===== src/rtl/dmem_arb_pkg.sv =====
// rtl/dmem_arb_pkg.sv - shared types and helpers for the data-memory port arbiter
package dmem_arb_pkg;

    typedef enum logic [1:0] {
        IDLE  = 2'd0,
        OWN_A = 2'd1,
        OWN_B = 2'd2
    } state_t;

    typedef enum logic {
        PORT_A = 1'b0,
        PORT_B = 1'b1
    } owner_t;

    localparam int DEF_MAX_BURST = 4;

    // burst_cnt must hold 0..max_burst inclusive
    function automatic int burst_cnt_w(input int max_burst);
        return (max_burst < 1) ? 1 : $clog2(max_burst + 1);
    endfunction

endpackage


===== src/rtl/dmem_arb_pick.sv =====
// rtl/dmem_arb_pick.sv - combinational winner selection for the port arbiter
module dmem_arb_pick
    import dmem_arb_pkg::*;
#(
    parameter int MAX_BURST    = DEF_MAX_BURST,
    parameter int CPU_PRIORITY = 1,
    parameter int CNT_W        = burst_cnt_w(MAX_BURST)
) (
    input  state_t           state,
    input  logic [CNT_W-1:0] burst_cnt,
    input  owner_t           last_owner,
    input  logic             a_req,
    input  logic             b_req,
    output owner_t           winner,
    output logic             valid
);

    localparam logic [CNT_W-1:0] MAX_CNT = CNT_W'(MAX_BURST);

    // The current owner keeps the port until its burst is used up while the other side waits
    always_comb begin
        winner = PORT_A;
        valid  = 1'b0;
        case (state)
            OWN_A: begin
                if (a_req && (!b_req || (burst_cnt < MAX_CNT))) begin
                    winner = PORT_A;
                    valid  = 1'b1;
                end else if (b_req) begin
                    winner = PORT_B;
                    valid  = 1'b1;
                end
            end
            OWN_B: begin
                if (b_req && (!a_req || (burst_cnt < MAX_CNT))) begin
                    winner = PORT_B;
                    valid  = 1'b1;
                end else if (a_req) begin
                    winner = PORT_A;
                    valid  = 1'b1;
                end
            end
            default: begin
                if (a_req && b_req) begin
                    valid = 1'b1;
                    if (CPU_PRIORITY != 0) begin
                        winner = PORT_A;
                    end else begin
                        winner = (last_owner == PORT_A) ? PORT_B : PORT_A;
                    end
                end else if (a_req) begin
                    winner = PORT_A;
                    valid  = 1'b1;
                end else if (b_req) begin
                    winner = PORT_B;
                    valid  = 1'b1;
                end
            end
        endcase
    end

endmodule


===== src/rtl/dmem_port_arbiter.sv =====
// rtl/dmem_port_arbiter.sv - shares one single-port data memory between CPU and DMA ports
module dmem_port_arbiter
    import dmem_arb_pkg::*;
#(
    parameter int ADDR_W       = 8,
    parameter int DATA_W       = 8,
    parameter int MAX_BURST    = DEF_MAX_BURST,
    parameter int CPU_PRIORITY = 1
) (
    input  logic              clk,
    input  logic              rst_n,
    input  logic              a_req,
    input  logic              a_we,
    input  logic [ADDR_W-1:0] a_addr,
    input  logic [DATA_W-1:0] a_wdata,
    output logic              a_gnt,
    output logic              a_rvalid,
    output logic [DATA_W-1:0] a_rdata,
    input  logic              b_req,
    input  logic              b_we,
    input  logic [ADDR_W-1:0] b_addr,
    input  logic [DATA_W-1:0] b_wdata,
    output logic              b_gnt,
    output logic              b_rvalid,
    output logic [DATA_W-1:0] b_rdata,
    output logic [ADDR_W-1:0] mem_address,
    output logic [DATA_W-1:0] mem_write_data,
    output logic              mem_write,
    output logic              mem_read,
    input  logic [DATA_W-1:0] mem_read_data
);

    localparam int               CNT_W   = burst_cnt_w(MAX_BURST);
    localparam logic [CNT_W-1:0] MAX_CNT = CNT_W'(MAX_BURST);

    state_t           state;
    logic [CNT_W-1:0] burst_cnt;
    owner_t           last_owner;

    owner_t pick_winner;
    logic   pick_valid;
    logic   grant_valid;
    logic   sel_a;
    logic   sel_b;
    state_t win_state;

    dmem_arb_pick #(
        .MAX_BURST    (MAX_BURST),
        .CPU_PRIORITY (CPU_PRIORITY),
        .CNT_W        (CNT_W)
    ) u_pick (
        .state      (state),
        .burst_cnt  (burst_cnt),
        .last_owner (last_owner),
        .a_req      (a_req),
        .b_req      (b_req),
        .winner     (pick_winner),
        .valid      (pick_valid)
    );

    // A request seen while in reset is dropped rather than granted
    assign grant_valid = pick_valid & rst_n;
    assign sel_a       = grant_valid & (pick_winner == PORT_A);
    assign sel_b       = grant_valid & (pick_winner == PORT_B);
    assign a_gnt       = sel_a;
    assign b_gnt       = sel_b;
    assign win_state   = (pick_winner == PORT_A) ? OWN_A : OWN_B;

    // Route the winning port onto the memory pins; idle pins sit at zero
    always_comb begin
        mem_address    = '0;
        mem_write_data = '0;
        mem_write      = 1'b0;
        mem_read       = 1'b0;
        if (sel_a) begin
            mem_address    = a_addr;
            mem_write_data = a_wdata;
            mem_write      = a_we;
            mem_read       = ~a_we;
        end else if (sel_b) begin
            mem_address    = b_addr;
            mem_write_data = b_wdata;
            mem_write      = b_we;
            mem_read       = ~b_we;
        end
    end

    // Ownership FSM: track owner, consecutive-grant count and the last port served
    always_ff @(posedge clk) begin
        if (!rst_n) begin
            state      <= IDLE;
            burst_cnt  <= '0;
            last_owner <= PORT_B;
        end else if (grant_valid) begin
            state      <= win_state;
            last_owner <= pick_winner;
            if (state == win_state) begin
                burst_cnt <= (burst_cnt == MAX_CNT) ? burst_cnt : burst_cnt + CNT_W'(1);
            end else begin
                burst_cnt <= CNT_W'(1);
            end
        end else begin
            state     <= IDLE;
            burst_cnt <= '0;
        end
    end

    // Capture read data one cycle after a read grant; rdata holds until the next read
    always_ff @(posedge clk) begin
        if (!rst_n) begin
            a_rvalid <= 1'b0;
            a_rdata  <= '0;
            b_rvalid <= 1'b0;
            b_rdata  <= '0;
        end else begin
            a_rvalid <= sel_a & ~a_we;
            b_rvalid <= sel_b & ~b_we;
            if (sel_a && !a_we) begin
                a_rdata <= mem_read_data;
            end
            if (sel_b && !b_we) begin
                b_rdata <= mem_read_data;
            end
        end
    end

endmodule

===== config.mk =====
export PLATFORM = asap7
export DESIGN_NAME = dmem_port_arbiter
export DESIGN_NICKNAME = d
export VERILOG_FILES = /design/src/rtl/dmem_arb_pkg.sv /design/src/rtl/dmem_arb_pick.sv /design/src/rtl/dmem_port_arbiter.sv
export SDC_FILE = /design/constraint.sdc
export NUM_CORES = 1
export LEC_CHECK = 0
export ABC_CLOCK_PERIOD_IN_PS = 530
export BUFFER_PORTS_ARGS = -buffer_cell BUFx2_ASAP7_75t_R
export CELL_PAD_IN_SITES_DETAIL_PLACEMENT = 0
export CELL_PAD_IN_SITES_GLOBAL_PLACEMENT = 2
export CORE_MARGIN = 2
export CORE_UTILIZATION = 27
export CORNER = TC
export DETAILED_ROUTE_END_ITERATION = 8
export PLACE_DENSITY_LB_ADDON = 0.1
export SYNTH_ARGS = -nofsm -noshare
export SYNTH_HDL_FRONTEND = slang
export SYNTH_HIERARCHICAL = 1
export SYNTH_MINIMUM_KEEP_SIZE = 0
export SYNTH_SLANG_ARGS = --single-unit

===== constraint.sdc =====
# times in ps, capacitances in fF
create_clock -name clk -period 530 [get_ports clk]
set_input_delay 53 -clock clk [delete_from_list [all_inputs] [get_ports clk]]
set_output_delay 53 -clock clk [all_outputs]
set_load 1 [all_outputs]

===== asap7_excerpts/config.mk =====
# Excerpt of asap7/config.mk
# A value set with ?= is a default, which the design's own settings replace.
export DONT_USE_CELLS          = *x1p*_ASAP7* *xp*_ASAP7*
export DONT_USE_CELLS          += SDF* ICG*
export MIN_ROUTING_LAYER       ?= M2
export MIN_CLK_ROUTING_LAYER   ?= M4
export MAX_ROUTING_LAYER       ?= M7

===== asap7_excerpts/tech.lef =====
# Excerpt of asap7/lef/asap7_tech_1x_201209.lef
LAYER M2
  TYPE ROUTING ;
  DIRECTION HORIZONTAL ;
  WIDTH 0.018 ;
  PITCH 0.045 0.036 ;
END M2
LAYER M3
  TYPE ROUTING ;
  DIRECTION VERTICAL ;
  PITCH 0.036 ;
  WIDTH 0.018 ;
END M3
LAYER M4
  TYPE ROUTING ;
  DIRECTION HORIZONTAL ;
  PITCH 0.048 ;
  WIDTH 0.024 ;
END M4
LAYER M5
  TYPE ROUTING ;
  DIRECTION VERTICAL ;
  PITCH 0.048 ;
  WIDTH 0.024 ;
END M5
LAYER M6
  TYPE ROUTING ;
  DIRECTION HORIZONTAL ;
  PITCH 0.064 ;
  WIDTH 0.032 ;
END M6
LAYER M7
  TYPE ROUTING ;
  DIRECTION VERTICAL ;
  PITCH 0.064 ;
  WIDTH 0.032 ;
  TYPE ROUTING ;
  DIRECTION VERTICAL ;
END M7
# Excerpt of asap7/lef/asap7sc7p5t_28_R_1x_220121a.lef
SITE asap7sc7p5t
  CLASS CORE ;
  SIZE 0.054 BY 0.270 ;
END asap7sc7p5t

===== asap7_excerpts/setRC.tcl =====
# Excerpt of asap7/setRC.tcl
# kohm/um and fF/um, for estimates until the routed wires are extracted.
set_layer_rc -layer M2 -resistance 4.62311E-02 -capacitance 1.84542E-01
set_layer_rc -layer M3 -resistance 3.63251E-02 -capacitance 1.53955E-01
set_layer_rc -layer M4 -resistance 2.03083E-02 -capacitance 1.89434E-01
set_layer_rc -layer M5 -resistance 1.93005E-02 -capacitance 1.71593E-01
set_layer_rc -layer M6 -resistance 1.18619E-02 -capacitance 1.76146E-01
set_layer_rc -layer M7 -resistance 1.25311E-02 -capacitance 1.47030E-01
set_wire_rc -signal -resistance 3.23151E-02 -capacitance 1.73323E-01
set_wire_rc -clock -resistance 5.13971E-02 -capacitance 1.44549E-01

===== asap7_excerpts/cells.lib =====
/* Excerpt of the cell library that the flow read, with its values unchanged. It holds, for a
   selection of cell families, the type with the most instances after synthesis (run 1). It also
   covers part of the worst setup path after synthesis (run 1). Some of that path's arcs have their
   delay table, with only the index points near the path's slews and loads. All files have the units
   and conditions of the first. Other cells, attributes and tables are omitted. */
/* asap7/lib/NLDM/asap7sc7p5t_INVBUF_RVT_TT_nldm_220122.lib.gz */
library (asap7sc7p5t_INVBUF_RVT_TT_nldm_211120) {
  delay_model : table_lookup;
  capacitive_load_unit (1,ff);
  leakage_power_unit : "1pW";
  time_unit : "1ps";
  voltage_unit : "1V";
  nom_temperature : 25;
  nom_voltage : 0.7;
  operating_conditions (PVT_0P7V_25C) {
    process : 1;
    temperature : 25;
    voltage : 0.7;
  }
  lu_table_template (delay_template_7x7_x1) {
    variable_1 : input_net_transition;
    variable_2 : total_output_net_capacitance;
  }
  cell (BUFx3_ASAP7_75t_R) {
    area : 0.08748;
    pin (Y) {
      direction : output;
      function : "A";
      max_capacitance : 92.16;
      timing () {
        related_pin : "A";
        timing_sense : positive_unate;
        timing_type : combinational;
        cell_rise (delay_template_7x7_x1) {
          index_1 ("10, 20, 40");
          index_2 ("5.76, 11.52");
          values ( \
            "23.7218, 31.6066", \
            "26.961, 34.7612", \
            "32.3295, 40.228" \
          );
        }
      }
    }
    pin (A) {
      direction : input;
      capacitance : 0.62959;
      rise_capacitance : 0.62959;
      fall_capacitance : 0.629566;
    }
  }
  cell (INVx1_ASAP7_75t_R) {
    area : 0.04374;
    leakage_power () {
      value : 51.1588;
    }
    pin (Y) {
      direction : output;
      function : "!A";
      max_capacitance : 46.08;
      timing () {
        related_pin : "A";
        timing_sense : negative_unate;
        timing_type : combinational;
        cell_rise (delay_template_7x7_x1) {
          index_1 ("20, 40, 80");
          index_2 ("0.72, 1.44, 2.88");
          values ( \
            "11.5932, 15.2686, 21.1646", \
            "15.6899, 20.6986, 28.2361", \
            "21.0838, 28.1233, 38.7407" \
          );
        }
      }
    }
    pin (A) {
      direction : input;
      capacitance : 0.619928;
      rise_capacitance : 0.619928;
      fall_capacitance : 0.619647;
    }
  }
}
/* asap7/lib/NLDM/asap7sc7p5t_OA_RVT_TT_nldm_211120.lib.gz */
library (asap7sc7p5t_OA_RVT_TT_nldm_211120) {
  lu_table_template (delay_template_7x7_x1) {
    variable_1 : input_net_transition;
    variable_2 : total_output_net_capacitance;
  }
  cell (OA211x2_ASAP7_75t_R) {
    area : 0.11664;
    pin (Y) {
      direction : output;
      function : "(A1 * B * C) + (A2 * B * C)";
      max_capacitance : 92.16;
      timing () {
        related_pin : "A1";
        timing_sense : positive_unate;
        timing_type : combinational;
        cell_fall (delay_template_7x7_x1) {
          index_1 ("5, 10, 20");
          index_2 ("1.44, 2.88");
          values ( \
            "31.6938, 35.6554", \
            "32.9037, 36.8356", \
            "35.2463, 39.199" \
          );
        }
      }
    }
    pin (A1) {
      direction : input;
      capacitance : 0.488092;
      rise_capacitance : 0.483123;
      fall_capacitance : 0.488092;
    }
    pin (A2) {
      direction : input;
      capacitance : 0.516908;
      rise_capacitance : 0.516651;
      fall_capacitance : 0.516908;
    }
    pin (B) {
      direction : input;
      capacitance : 0.393812;
      rise_capacitance : 0.393812;
      fall_capacitance : 0.387549;
    }
    pin (C) {
      direction : input;
      capacitance : 0.404454;
      rise_capacitance : 0.404454;
      fall_capacitance : 0.395856;
    }
  }
}
/* asap7/lib/NLDM/asap7sc7p5t_SEQ_RVT_TT_nldm_220123.lib */
library (asap7sc7p5t_SEQ_RVT_TT_nldm_220123) {
  lu_table_template (delay_template_7x7) {
    variable_1 : input_net_transition;
    variable_2 : total_output_net_capacitance;
  }
  cell (DFFHQNx1_ASAP7_75t_R) {
    area : 0.2916;
    leakage_power () {
      value : 229.737;
    }
    pin (QN) {
      direction : output;
      function : "IQN";
      max_capacitance : 46.08;
      timing () {
        related_pin : "CLK";
        timing_sense : non_unate;
        timing_type : rising_edge;
        cell_fall (delay_template_7x7) {
          index_1 ("5, 10, 20");
          index_2 ("0.72, 1.44");
          values ( \
            "45.3965, 50.6291", \
            "47.1353, 52.3665", \
            "50.4067, 55.6394" \
          );
        }
      }
    }
    pin (CLK) {
      direction : input;
      capacitance : 0.474736;
      rise_capacitance : 0.474467;
      fall_capacitance : 0.474736;
    }
    pin (D) {
      direction : input;
      capacitance : 0.558822;
      rise_capacitance : 0.558822;
      fall_capacitance : 0.555706;
    }
    ff (IQN,IQNN) {
      clocked_on : "CLK";
      next_state : "!D";
    }
  }
}
/* asap7/lib/NLDM/asap7sc7p5t_SIMPLE_RVT_TT_nldm_211120.lib.gz */
library (asap7sc7p5t_SIMPLE_RVT_TT_nldm_211120) {
  lu_table_template (delay_template_7x7_x1) {
    variable_1 : input_net_transition;
    variable_2 : total_output_net_capacitance;
  }
  cell (AND3x1_ASAP7_75t_R) {
    area : 0.08748;
    leakage_power () {
      value : 100.76;
    }
    pin (Y) {
      direction : output;
      function : "(A * B * C)";
      max_capacitance : 46.08;
      timing () {
        related_pin : "A";
        timing_sense : positive_unate;
        timing_type : combinational;
        cell_rise (delay_template_7x7_x1) {
          index_1 ("10, 20");
          index_2 ("0.72, 1.44, 2.88");
          values ( \
            "23.199, 27.0287, 33.423", \
            "26.0651, 29.7847, 36.242" \
          );
        }
      }
    }
    pin (A) {
      direction : input;
      capacitance : 0.589755;
      rise_capacitance : 0.589102;
      fall_capacitance : 0.589755;
    }
    pin (B) {
      direction : input;
      capacitance : 0.553015;
      rise_capacitance : 0.553015;
      fall_capacitance : 0.541101;
    }
    pin (C) {
      direction : input;
      capacitance : 0.55229;
      rise_capacitance : 0.55229;
      fall_capacitance : 0.539277;
    }
  }
  cell (NOR3x2_ASAP7_75t_R) {
    area : 0.2916;
    pin (Y) {
      direction : output;
      function : "(!A * !B * !C)";
      max_capacitance : 92.16;
      timing () {
        related_pin : "B";
        timing_sense : negative_unate;
        timing_type : combinational;
        cell_rise (delay_template_7x7_x1) {
          index_1 ("5, 10, 20");
          index_2 ("1.44, 2.88, 5.76");
          values ( \
            "11.5563, 14.4877, 20.2483", \
            "13.0509, 15.9898, 21.7758", \
            "15.4369, 18.6342, 24.459" \
          );
        }
      }
    }
    pin (A) {
      direction : input;
      capacitance : 2.66285;
      rise_capacitance : 2.66285;
      fall_capacitance : 2.65501;
    }
    pin (B) {
      direction : input;
      capacitance : 2.60414;
      rise_capacitance : 2.50222;
      fall_capacitance : 2.60414;
    }
    pin (C) {
      direction : input;
      capacitance : 2.40228;
      rise_capacitance : 2.28919;
      fall_capacitance : 2.40228;
    }
  }
}

# ---- Yosys cells after proc, flatten, opt, wreduce, memory -nomap -nowiden
# Index checks and enable logic that the tools add are counted.
dict set report totals {
  word_cells 58
  output_inout_bits 38
  ff_bits 23
  inputBits 46
}
dict set report op_classes {
  n_eq_ne 5
  n_reduce_logical 13
  bitwise_logic 8
  muxes 23
  addsub 1
  n_lt_le_gt_ge 1
}
# op count
set op_table {}
lappend op_table {{two-way mux 8 bit} 4}
lappend op_table {{two-way mux 1 bit} 16}
lappend op_table {{bitwise AND 1 bit} 5}
lappend op_table {{logical AND 1 bit} 5}
lappend op_table {{zero test 1 bit} 4}
lappend op_table {{one-hot mux 1 bit (2 select lines)} 2}
lappend op_table {{adder 3 x 1 -> 3 bit, second input constant} 1}
lappend op_table {{equality test 3 bit, second input constant} 1}
lappend op_table {{< comparator 3 bit, second input constant} 1}
lappend op_table {{inverter 1 bit} 3}
lappend op_table {{AND reduction 3 bit} 1}
lappend op_table {{equality test 2 x 1 -> 1 bit, second input constant} 1}
lappend op_table {{equality test 2 bit} 1}
lappend op_table {{equality test 2 bit, second input constant} 1}
lappend op_table {{logical OR 1 bit} 2}
lappend op_table {{two-way mux 2 bit} 1}
lappend op_table {{!= test 2 bit, second input constant} 1}
lappend op_table {{AND reduction 2 bit} 1}

# ---- Depth between registers and ports, before layout
# Gate-level depths: netlist (run 1).
dict set report depth {
  depth_word 9
  mapped_depth 10
  mapped_depth_nobuf 8
}

# ---- Modules after synthesis
# The synthesis (run 1) kept the hierarchy.
# mod n_inst area_per_inst_um2 cells_each seq_area_each_um2
set by_module_without_submodules {}
lappend by_module_without_submodules {dmem_port_arbiter 1 16.709 130 6.998}
lappend by_module_without_submodules {dmem_arb_pick 1 0.787 8 0.000}

# ---- Worst setup path after synthesis (run 1)
# OpenSTA, ideal clock, no wires.
dict set report synth_path {
  kind {register to output}
  start {register burst_cnt[2]}
  end {output port mem_address[0]}
  n_path_buf 3
  required_ps 477.0
  path_slack_ps 228.7
  stages_incl_launch_ff 10
  t_arrival_ps 248.3
  path_cell_list {DFFHQNx1 INVx1 INVx1 OA211x2 NOR3x2 BUFx6f AND3x1 BUFx2 BUFx3 AO22x2}
}
dict set report synth_between {
  elab_cells_between_ends 17
  cone_classes {order compare: 1; mux: 8; bitwise: 4; reduce/logical: 4}
}
# element line_no
set synth_lines {}
lappend synth_lines {{from (decl)} dmem_port_arbiter.sv:37} ;# logic [CNT_W-1:0] burst_cnt;
lappend synth_lines {{from (signal assigned)} dmem_port_arbiter.sv:98} ;# burst_cnt <= (burst_cnt == MAX_CNT) ? burst_cnt : burst_cnt + CNT_W'(1);
lappend synth_lines {{< comparator 3 bit (*)} {dmem_arb_pick.sv:26, dmem_arb_pick.sv:35}}
lappend synth_lines {{logical OR 1 bit (on tied branches)} {dmem_arb_pick.sv:35, dmem_arb_pick.sv:26}}
lappend synth_lines {{logical AND 1 bit (on tied branches)} {dmem_arb_pick.sv:35, dmem_arb_pick.sv:26}}
lappend synth_lines {{two-way mux 1 bit (on tied branches)} {dmem_arb_pick.sv:35, dmem_arb_pick.sv:26}}
lappend synth_lines {{one-hot mux 1 bit (2 select lines) (*)} dmem_arb_pick.sv:24} ;# case (state)
lappend synth_lines {{via pick_winner} dmem_port_arbiter.sv:40} ;# owner_t pick_winner;
lappend synth_lines {{bitwise AND 1 bit (*)} dmem_port_arbiter.sv:64} ;# assign sel_b = grant_valid & (pick_winner == PORT_B);
lappend synth_lines {{via b_gnt} dmem_port_arbiter.sv:23} ;# output logic b_gnt,
lappend synth_lines {{two-way mux 8 bit (*)} dmem_port_arbiter.sv:80} ;# end else if (sel_b) begin
lappend synth_lines {{two-way mux 8 bit (*)} dmem_port_arbiter.sv:75} ;# if (sel_a) begin
lappend synth_lines {{to (decl)} dmem_port_arbiter.sv:26} ;# output logic [ADDR_W-1:0] mem_address,
# Mark *: on every way through the listed nets, which the timed path passes. The rest lies on a longest branch.

# ---- Worst setup path in the final report (run 1)
dict set report layout_path {
  start {register burst_cnt[2]}
  end {output port mem_address[0]}
}
dict set report layout_between {
  elab_cells_between_ends 17
  cone_classes {order compare: 1; mux: 8; bitwise: 4; reduce/logical: 4}
}
# element line_no
set layout_lines {}
lappend layout_lines {{< comparator 3 bit (*)} {dmem_arb_pick.sv:26, dmem_arb_pick.sv:35}}
lappend layout_lines {{logical OR 1 bit (on tied branches)} {dmem_arb_pick.sv:35, dmem_arb_pick.sv:26}}
lappend layout_lines {{logical AND 1 bit (on tied branches)} {dmem_arb_pick.sv:35, dmem_arb_pick.sv:26}}
lappend layout_lines {{two-way mux 1 bit (on tied branches)} {dmem_arb_pick.sv:35, dmem_arb_pick.sv:26}}
lappend layout_lines {{one-hot mux 1 bit (2 select lines) (*)} dmem_arb_pick.sv:24}
lappend layout_lines {{via pick_winner} dmem_port_arbiter.sv:40}
lappend layout_lines {{bitwise AND 1 bit / inverter 1 bit (equally long branches)} -}
lappend layout_lines {{two-way mux 8 bit / bitwise AND 1 bit (equally long branches)} {dmem_port_arbiter.sv:80, dmem_port_arbiter.sv:63}}
lappend layout_lines {{two-way mux 8 bit (*)} dmem_port_arbiter.sv:75}
# Marks and branches as above.

# ---- The excerpt's cells in the synthesized netlist (run 1)
# cell_type count total_area_um2
set synth_cells_by_type {}
lappend synth_cells_by_type {INVx1 29 1.268}
lappend synth_cells_by_type {DFFHQNx1 24 6.998}
lappend synth_cells_by_type {AND3x1 18 1.575}
lappend synth_cells_by_type {OA211x2 2 0.233}
lappend synth_cells_by_type {BUFx3 2 0.175}
lappend synth_cells_by_type {NOR3x2 1 0.292}
lappend synth_cells_by_type {{types not in the excerpt (17)} 62 6.955}
lappend synth_cells_by_type {total 138 17.496}

# ---- Slew, load and delay along the worst setup path after synthesis (run 1)
# OpenSTA, ideal clock, no wires.
dict set report synth_launch {
  kind {register to output}
  launch_clk_at_ps 0.0
}
# cell_type pins edges input_slew_ps load_cap_fF cell_delay_ps out_arrival_ps
set synth_arcs {}
lappend synth_arcs {DFFHQNx1 CLK->QN rise->fall 0.0 1.17 47.0 47.0}
lappend synth_arcs {INVx1 A->Y fall->rise 22.6 2.24 19.4 66.3}
lappend synth_arcs {INVx1 A->Y rise->fall 24.7 0.49 9.7 76.0}
lappend synth_arcs {OA211x2 A1->Y fall->fall 9.9 2.60 36.1 112.1}
lappend synth_arcs {NOR3x2 B->Y fall->rise 19.6 1.20 14.8 126.9}
lappend synth_arcs {BUFx6f A->Y rise->rise 16.0 4.86 20.1 147.0}
lappend synth_arcs {AND3x1 A->Y rise->rise 11.6 0.53 22.7 169.6}
lappend synth_arcs {BUFx2 A->Y rise->rise 11.3 3.86 24.7 194.4}
lappend synth_arcs {BUFx3 A->Y rise->rise 20.9 5.97 27.5 221.9}
lappend synth_arcs {AO22x2 A2->Y rise->rise 21.7 1.00 26.5 248.3}
dict set report synth_capture {
  t_arrival_ps 248.3
  required_ps 477.0
  path_slack_ps 228.7
}

==> flow_results.org, run 1 <==
** Synthesis
- Summing every instance area after synthesis gives roughly 17 µm².
- Synthesis handed over a netlist of between 100 and 150 instances.
- For this run, the number of Yosys warnings is 33.
- The average instance in the mapped netlist occupies 0.127 µm².
- Synthesis produced a netlist with a net count of between 150 and 200.

** Setup path
- Family with the most delay on the worst path :: simple AND/OR/NAND/NOR gates
- Critical-path maximum fanout :: 18
- STA classifies the critical path endpoint as an output port.
- Critical path, cell by cell :: INVx1, INVx1, OA211x2, NOR3x2, AND3x1, AO22x2, BUFx2
- Required time of the critical path :: 477 ps
- Critical path startpoint category :: register
- At the worst endpoint, the arrival time is 337 ps.
- The number of buffers and inverters on the critical path is 3.
- By instance count, the cell type seen most on the critical path is INVx1.
- Worst-path cell with the longest stage delay :: AND3x1
- On the worst path, the slowest cell contributes a delay of a little over 70 ps.
- Critical setup path kind :: register to output port

** Routing
- The routed design has 543 µm of wire.
- Via Count :: 1,514
- Drt first pass iters :: 2
- In this run the remaining antenna-violating nets after routing total 0.
- Wirelength per Cell :: 2.03 µm
- In this run, the number of DRC markers left after iteration 0 of detailed routing was 20.
- Routed wire length on M4 :: 106 µm
- DRT M2 WL :: between 200 and 250 µm
- Mean number of vias per cell :: 5.67
- Summed over all nets, wire length on M3 after detailed routing comes to 177 µm.
- For this run, design rule violations remaining after detail routing come to 0.

** Die
- After floorplanning, the core was divided into 28 placement rows.
- The floorplan step defined a core boundary enclosing about 59 µm².
- Area enclosed by the die boundary :: between 100 and 150 µm²
- DIE HEIGHT :: 11.9 µm
- DIE WIDTH :: 11.9 µm
- During I/O placement, the number of pins put on the boundary was 84.
- Initial Utilization :: between 20 and 30%

** Global routing
- For this run the aggregate overflow at the end of global routing stands at 0.
- Global routing used 4.44% of the available tracks across all layers.
- Global-route wire length before repair :: a little under 800 µm
- Vias in the first global route :: 1,442
- Entering global routing, the biggest net connects 22 pins.

** Run status
- The run finished with clean final reports.

** STA
- The clock arrives with 2.42 ps of skew.
- Peak clock frequency supported by timing :: 2570 MHz
- Setup repair after global routing left no endpoint under its margin.
- In this run the tightest slew margin relative to its limit is around two thirds.
- Final hold viol count :: 0
- Final count of pins violating max slew :: 0
- Final setup vio count :: 0
- After layout, the worst path uses 73.5% of the clock period.
- Least setup slack across all paths after layout :: between 100 and 150 ps
- For the pin with the worst max-slew slack, the measured transition is 107 ps.
- The smallest clock period supported by the final layout is computed as 390 ps.
- Adding up every negative setup slack in the final design gives 0 ps.

** CTS
- CTS saw 23 sinks.
- TritonCTS buffer count :: 3
- Number of setup buffers added after CTS :: 0
- In this run the deepest clock path goes through 2 buffers.
- CTS built an H-tree with a depth of 1.
- In this run, post-CTS hold repair placed 0 buffers.
- Gates resized during post-CTS repair numbered 0.
- For the worst-skew pair, the clock arrives at the later sink with an insertion delay of approximately 48 ps.
- Clock-pin slew was measured on the worst setup and hold paths at roughly 40 ps.
- The root buffer cell chosen for the clock tree is BUFx2.
- TritonCTS built the clock tree.

** Power and ir drop
- For this design the ratio of total power to cell area is roughly 4700 nW/µm².
- Static power due to leakage :: 21.7 nW
- Across the VDD grid, the largest voltage drop is between 1 and 1.5 mV.

** Layout
- The number of antenna diodes in the final layout is 0.
- Compared with the post-synthesis result, the final layout area differs by 42.3%.
- In the final layout, the share of cells above drive strength 1 is between 50% and 60%.
- The final layout contains around 260 nets.

** Placed design
- Estimated wirelength of the detail-placed design :: 444 µm
- The congestion estimate from routability-driven global placement came to 0.513.
- Pre-CTS worst setup slack :: approximately 200 ps
- Count of input and output buffers :: 83

** Job
- Across the run, the number of max-cap violations was 0.

** Worst hold path
- Worst hold path class :: input port to register
==> flip-flops by register name (all words and copies together) (netlist names) <==
register,cells
a_rdata,8
b_rdata,8
burst_cnt,3
state,2
a_rvalid,1
b_rvalid,1
==> per-stage QoR <==
| step | utilization [%] | power, mW | instances | cell area (µm²) | hold WS [ps] |
|---|---|---|---|---|---|
| finish | 40.5 | 0.113 | 267 | 24.0 | 21.4 |
| floorplan | - | 0.0745 | 133 | 16.9 | 64.0 |
| CTS | 40.5 | 0.114 | 267 | 24.0 | 20.3 |
| global placement | 39.8 | 0.0866 | 263 | 23.6 | 77.5 |
| detailed placement | 39.8 | 0.0867 | 263 | 23.6 | 77.4 |
| global route | 40.5 | 0.117 | 267 | 24.0 | 18.2 |
==> power breakdown <==
group	total, mW	switching [mW]	internal (mW)
logic	0.0285	0.0128	0.0157
registers	0.0554	0.000936	0.0544
clock network	0.0293	0.0156	0.0138
total	0.113	0.0293	0.0839
==> layer usage <==
layer / track usage [%] / share of wire [%]
M7: 0 / 0
M6: 0 / 0
M5: 1.56 / 5.3
M4: 3.56 / 20
M3: 6.64 / 33
M2: 10.4 / 42
==> area by class of cell <==
class                      instances  area (µm²)
fill                             331        35.2
multi-input combinational         71        7.79
sequential                        23        6.71
timing repair buffer              83        6.05
tap                               56        1.63
inverter                          30        1.40
clock buffer                       4       0.423
==> placed cells by master, fill, tap and decap left out <==
cell type and count:
NAND2x2 1, AO21x1 2, AND5x1 1, NOR3x2 1, OR3x1 5, BUFx2 86, BUFx10 1, DFFHQNx1 23
AO22x1 8, AO22x2 9, AO21x2 16, AND3x1 18, AND4x1 1, XOR2x2 1, NAND2x1 2, OA211x2 2
NOR2x1 2, INVx1 28, INVx4 2, OR2x2 1, AOI21x1 1
==> worst register-to-register path, stage by stage (launching register included) <==
cell      delay (ps)
DFFHQNx1          60
INVx1             21
INVx1             11
OA211x2           37
NOR3x2            24
INVx1             16
OR3x1             60
INVx4             29
AO21x2            28
==> worst paths after layout <==
path / endpoint / from / cells after the start / slack (ps)
hold / removal: a_rdata[0] / mem_read_data[0] / 2 / 21
setup / recovery: mem_address[0] / burst_cnt[2] / 7 / 140
setup reg to reg: b_rdata[0] / burst_cnt[2] / 8 / 235
hold reg to reg: burst_cnt[0] / burst_cnt[1] / 2 / 76
Power figures use the tool's default switching activity.
==> run 2: changes to the inputs <==
Settings changed: ABC_CLOCK_PERIOD_IN_PS 530 to 320, CORE_UTILIZATION 27 to 23.
Clock period 530 ps to 320 ps, I/O delays scaled along.
==> run 2 against run 1 <==
Effect of this change: the flow now finishes with violations (negative setup slack); global-route usage is 0.29 points lower; critical path depth up 1; critical endpoint is now mem_write_data[2]; sequential power grew 66%.
==> flow_results.org, run 2 (synthesized netlist as in run 1, its figures left out) <==
** Setup path
- Required time of the critical path :: 288 ps (was 477 ps)
- Critical path, cell by cell :: INVx2, INVx1, OA211x2, NOR3x2, AND3x4, BUFx6f, AO22x1, BUFx3 (was INVx1, INVx1, OA211x2, NOR3x2, AND3x1, AO22x2, BUFx2)
- Worst-path cell with the longest stage delay :: DFFHQNx1 (was AND3x1)
- Critical-path maximum fanout :: 9 (was 18)
- The delay contributed by the slowest stage of the critical path is 64 ps (was 72 ps).
- Critical setup path kind :: register to output port (unchanged)
- CP startpoint :: burst_cnt[2] (unchanged)
- The critical path arrival came to 299 ps (was 337 ps).
- The launching point of the worst reg2reg path was burst_cnt[2] (unchanged).
- The endpoint class of the critical path was an output port (unchanged).
- The critical path startpoint category was a register (unchanged).

** Layout
- # fillers :: 381 (was 331)
- Largest registers in the final layout: a_rdata (8), b_rdata (8), burst_cnt (3) (unchanged).
- The most frequent standard cell in the layout excluding fill and tap cells is BUFx2 (unchanged).
- Final cell utilization of the core :: 36.5% (was 40.5%)
- Final cell area excluding filler cells :: 25.9 µm² (was 24.0 µm²)
- Most frequent cells in the layout: BUFx2, INVx1, DFFHQNx1, BUFx3, AND3x1 (was BUFx2, INVx1, DFFHQNx1, AND3x1, AO21x2).
- The synthesis-to-finish area growth was 53.7% (was 42.3%).
- Share of post-route cells with drive strength above 1 :: 63.1% (was 56.9%)
- The number of nets in the layout came to 272 (was 258).
- Number of antenna repair diodes :: 0 (unchanged)
- Number of standard cells in the layout, taps in and fillers out :: 287 (was 267)

** STA
- The transition time at the pin with the least slew margin came to 57.1 ps (was 107 ps).
- Least setup slack across all paths after layout :: -11.0 ps (was 140 ps)
- Setup repair after global routing missed its margin :: true (was false)
- The number of hold violations in the final report came to 0 (unchanged).
- Of the available clock period, the critical path in the final layout requires 103%.
- After layout, the minimum clock period comes to approximately 330 ps.
- Skew final :: 2.77 ps (was 2.42 ps)
- The number of pins exceeding their max-slew limit in the final report came to 0 (unchanged).
- The relative slew slack is 82.2% (was 66.7%).
- The number of failing setup endpoints in the final timing report is 18 (was 0).
- Peak clock frequency supported by timing :: 3020 MHz

** Routing
- The length of routed M3 wiring came to 270 µm (was 177 µm).
- Via Count :: 1,550 (was 1,514)
- Remaining antenna violation count after routing :: 0 (unchanged)
- The uppermost layer routed is M5 (unchanged).
- Mean number of vias per cell :: 5.40 (was 5.67)
- Wirelength per Cell :: 1.96 µm (was 2.03 µm)
- DRC marker count from the first detailed-route iteration :: 31 (was 20)
- The detailed-routing iteration count for the pre-antenna-repair pass is 2 (unchanged).
- The wire length on M4 was 39 µm (was 106 µm).
- DRT M2 WL :: 159 µm (was 229 µm)
- DRC violations left :: 0 (unchanged)
- Routed wire length :: 562 µm (was 543 µm)

** Placed design
- Estimated wirelength of the detail-placed design :: 464 µm (was 444 µm)
- The standard cell area after detailed placement is 23.9 µm² (was 23.6 µm²).
- The worst slack after detailed placement came to 22.4 ps (was 199 ps).
- The count of placed standard cells including taps is 271 (was 263).
- Routability congestion estimate :: 0.515 (was 0.513)
- Count of input and output buffers :: 83 (unchanged)

** CTS
- The clock sink count was 23 (unchanged).
- Number of buffers between clock root and the deepest sink :: 2 (unchanged)
- CTS clk-pin slew, worst paths :: 37 ps (was 40 ps)
- The CTS root buffer was BUFx2 (unchanged).
- The number of clock buffers inserted by TritonCTS is 3 (unchanged).
- The maximum level of the CTS H-tree came to 1 (unchanged).
- Clock tree from TritonCTS :: built (unchanged)
- The source-to-sink clock delay at the later pin of the worst-skew pair came to 48 ps (about the same).

** Job
- The number of maximum-capacitance constraint violations is 0 (unchanged).

** Die
- DIE WIDTH :: 12.6 µm (was 11.9 µm)
- The core box area was 71.0 µm² (was 59.2 µm²).
- Area enclosed by the die boundary :: 158 µm² (was 142 µm²)
- The effective utilization at floorplan is 23.8% (was 28.5%).
- DIE HEIGHT :: 12.6 µm (was 11.9 µm)
- The number of ports placed on the die boundary is 84 (unchanged).
- The placement row count was 31 (was 28).

** Worst hold path
- Worst hold path class :: input port to register (unchanged)
- Min-Delay Startpoint :: mem_read_data[4] (was mem_read_data[0])

** Global routing
- Grt ovf :: 0 (unchanged)
- The maximum number of pins on one net before global-route repair was 20 (was 22).
- The total routing resource utilization after global routing came to 4.16% (was 4.44%).
- Global-route wire length before repair :: 830 µm (was 790 µm)
- Vias in the first global route :: 1,581 (was 1,442)

** Power and ir drop
- The power density over the cells was 7510 nW/µm² (was 4720 nW/µm²).
- Peak supply drop :: 2.38 mV (was 1.02 mV)
- The leakage dissipation was 24.7 nW (was 21.7 nW).
- The power after layout is 195 µW (was 113 µW).

** Run status
- Violations in the final reports :: negative setup slack
- Status: complete, but fails checks (was finished clean).
-- run 2: where the power goes --
group	switching, mW	leakage, nW	internal (mW)
registers	0.00168	5.12	0.0902
logic	0.0228	19.1	0.0316
clock network	0.0255	0.512	0.0228
total	0.0500	24.7	0.145
-- run 2: area by class of cell --
class	count	area [µm²]	share of cell area, %
Clock buffer	4	0.423	1.63
Multi-Input combinational cell	71	8.02	30.9
Sequential cell	23	6.71	25.9
Inverter	30	1.43	5.51
Tap cell	62	1.81	6.97
Timing Repair Buffer	97	7.54	29.1
-- run 2: worst max-delay path, delay by kind of cell (launching register included) --
family | cells | cell delay, ps
AND/OR/NAND/NOR | 2 | 60
buffers and inverters | 4 | 65
flip-flops | 1 | 64
AO/OA/AOI/OAI | 2 | 60
-- run 2: per-layer routing --
| layer | vias up | track usage (%) |
|---|---|---|
| M6 | 0 | 0 |
| M3 | 102 | 8.63 |
| M2 | 749 | 6.03 |
| M4 | 71 | 2.08 |
| M1 | 628 | - |
| M5 | 0 | 3.72 |
| M7 | - | 0 |
-- run 2: through the flow --
step                hold slack, ps  setup TNS (ps)
floorplan                     43.0               0
global placement              61.6               0
detailed placement            61.8               0
CTS                           1.69            -197
global route                 0.812            -376
finish                        3.58            -176
-- run 2: final timing paths --
path,to,slack [ps],cells after the start
worst max-delay path,mem_write_data[2],-11,8
worst min-delay path,a_rdata[4],4,2
worst max register to register,b_rdata[2],28,9
worst min register to register,b_rdata[3],76,3
-- run 2: timing repair --
item / CTS / global route
hold buffers: 6 / 1
setup buffers: 3 / 1
pin swaps: 5 / 2
setup endpoints to repair: 20 / 19
endpoints found under the hold margin: 12 / 1
gates cloned: 1 / 0
resized for setup: 28 / 3
==> run 3: changes to the inputs <==
Settings changed: SETUP_SLACK_MARGIN set to 20.0, SLEW_MARGIN set to 30.
==> run 3 against run 2 <==
Effect of this change: the run still ends with negative setup slack unresolved; flip-flop and latch count stayed put; via count up 2.1%; clock skew increased by 0.061 ps; worst hold slack lost 0.19 ps; register-to-register slack better by 2 ps; critical path depth stayed put; combinational power up 5.3%; power increased by 1.5%; utilization up 0.74 points; critical endpoint unchanged; largest cell class unchanged; highest routed layer unchanged.
==> flow_results.org, run 3 (synthesized netlist as in run 1, its figures left out) <==
** Layout
- The most frequent standard cell in the layout excluding fill and tap cells was BUFx2 (unchanged).
- The final cell utilization of the core is 37.3% (was 36.5%).
- Largest registers in the final layout: a_rdata (8), b_rdata (8), burst_cnt (3) (unchanged).
- The count of antenna diodes in the layout was 0 (unchanged).
- The multi-input combinational cell area is 8.31 µm² (was 8.02 µm²).
- The filler-free cell count of the finished design is 291 (was 287).
- Register Area :: 6.71 µm² (unchanged)
- The share of cells above drive strength 1 came to 63.8% (was 63.1%).
- The number of nets in the layout was 276 (was 272).
- Growth of design area from synthesis to finish :: 56.8% (was 53.7%)
- Most frequent cells in the layout: BUFx2, INVx1, DFFHQNx1, BUFx3, AND3x1 (unchanged).
- The final-layout fill cell count is 381 (unchanged).

** CTS
- CTS Sinks :: 23 (unchanged)
- The maximum level of the CTS H-tree was 1 (unchanged).
- CTS clk-pin slew, worst paths :: 38 ps (was 37 ps)
- The number of clock buffers inserted by TritonCTS came to 3 (unchanged).
- The CTS root buffer was BUFx2 (unchanged).
- Clock tree from TritonCTS :: built (unchanged)
- The source-to-sink clock delay at the later pin of the worst-skew pair came to 48 ps (about the same).
- Number of buffers between clock root and the deepest sink :: 2 (unchanged)

** Power and ir drop
- Cell area power density :: 7470 nW/µm² (was 7510 nW/µm²)
- The leakage dissipation was 25.3 nW (was 24.7 nW).
- The largest voltage drop on the vdd net was 2.39 mV (was 2.38 mV).

** Die
- Count of boundary I/O pins :: 84 (unchanged)
- Core area :: 71.0 µm² (unchanged)
- DIE WIDTH :: 12.6 µm (unchanged)
- The full die area is 158 µm² (unchanged).
- The placement row count is 31 (unchanged).
- DIE HEIGHT :: 12.6 µm (unchanged)
- Initial Utilization :: 23.8% (unchanged)

** STA
- Final Critical Period :: 329 ps (was 331 ps)
- The clock skew after layout was 2.83 ps (was 2.77 ps).
- The final setup TNS came to -138 ps (was -176 ps).
- Setup repair after global routing missed its margin :: true (unchanged)
- Crit share post-route :: 103% (about the same)
- Final hold viol count :: 0 (unchanged)
- The number of failing setup endpoints in the final timing report is 18 (unchanged).
- The transition time at the pin with the least slew margin was 55.4 ps (was 57.1 ps).
- Least setup slack across all paths after layout :: -8.88 ps (was -11.0 ps)
- Peak clock frequency supported by timing :: 3040 MHz (was 3020 MHz)
- The relative slew slack came to 82.7% (was 82.2%).
- The number of pins exceeding their max-slew limit in the final report came to 0 (unchanged).

** Run status
- Violations in the final reports: negative setup slack (unchanged).
- Status :: complete, but fails checks (unchanged)

** Worst hold path
- The class of the tightest hold or removal check is input port to register (unchanged).

** Routing
- The detailed-routing iteration count for the pre-antenna-repair pass came to 2 (unchanged).
- The detail-routed net length per standard cell was 1.98 µm (was 1.96 µm).
- The final routed wirelength across all metal layers came to 576 µm (was 562 µm).
- The number of vias per cell came to 5.44 (was 5.40).
- Via Count :: 1,582 (was 1,550)
- DRC marker count from the first detailed-route iteration :: 34 (was 31)
- The number of design rule violations left after detail routing was 0 (unchanged).
- The remaining antenna violation count came to 0 (unchanged).

** Setup path
- Critical Path Sink Type :: output port (unchanged)
- The critical path startpoint category is a register (unchanged).
- The class of the most critical setup path is register to output port (unchanged).
- Critical-path maximum fanout :: 9 (unchanged)
- The critical path arrival came to 297 ps (was 299 ps).
- Minimum setup slack among reg-to-reg paths :: 30 ps (was 28 ps)
- The required arrival time at the worst endpoint was 288 ps (about the same).

** Global routing
- Vias in the first global route :: 1,581 (unchanged)
- The maximum number of pins on one net before global-route repair is 20 (unchanged).
- The total routing resource utilization after global routing is 4.16% (about the same).
- The global-route wire length before repair is 831 µm (was 830 µm).
- The residual overflow from global routing is 0 (unchanged).

** Placed design
- Routability congestion estimate :: 0.515 (unchanged)
- The worst slack after detailed placement came to 22.4 ps (unchanged).
- Estimated wirelength of the detail-placed design :: 464 µm (unchanged)
- The number of buffer cells added on primary ports is 83 (unchanged).
- The count of placed standard cells including taps is 271 (unchanged).

** Job
- The number of maximum-capacitance constraint violations was 0 (unchanged).
[run 3: layout make-up]
type	count	share of cell area, %
clock buffer	4	1.60
inverter	30	5.40
multi-input combinational	73	31.4
sequential	23	25.4
tap	62	6.84
timing repair buffer	99	29.4
[run 3: power breakdown]
part / switching (mW) / leakage, nW / internal [mW]
clock network: 0.0256 / 0.512 / 0.0228
logic: 0.0242 / 19.6 / 0.0331
registers: 0.00168 / 5.12 / 0.0902
[run 3: repair_timing]
action                                 4_1_cts  5_1_grt
hold buffers                                 6        1
gates resized for setup                     28        5
setup buffers                                3        3
endpoints found under the hold margin       12        1
setup endpoints to repair                   20       28
pin swaps                                    5        3
cloned                                       1        2
[run 3: metrics by stage]
stage               hold WS (ps)  power (mW)  area [µm²]
floorplan                   43.0       0.123        16.9
global placement            61.6       0.144        23.9
detailed placement          61.8       0.144        23.9
CTS                         1.69       0.196        25.7
global route               0.812       0.204        26.4
finish                      3.39       0.198        26.4
[run 3: path summary, 6_finish.rpt]
check	cells after the start	to	startpoint
min	2	a_rdata[4]	mem_read_data[4]
max reg2reg	9	b_rdata[2]	burst_cnt[2]
max	8	mem_write_data[2]	burst_cnt[2]
min reg2reg	3	b_rdata[3]	b_rdata[3]
[run 3: routing by layer]
layer	vias to the layer above	global-route usage [%]	wire length (µm)	share of wire, %
M7	-	0	0	0
M6	0	0	0	0
M5	0	3.72	91	16
M4	71	2.08	38	6.6
M3	106	8.59	278	48
M2	767	6.10	167	29
M1	638	-	-	-
[run 3: worst max-delay path: stages (launching register included)]
cell,delay (ps)
DFFHQNx1,64
INVx2,17
INVx1,10
OA211x2,36
NOR3x2,24
AND3x4,34
BUFx6f,20
AO22x1,24
BUFx3,18
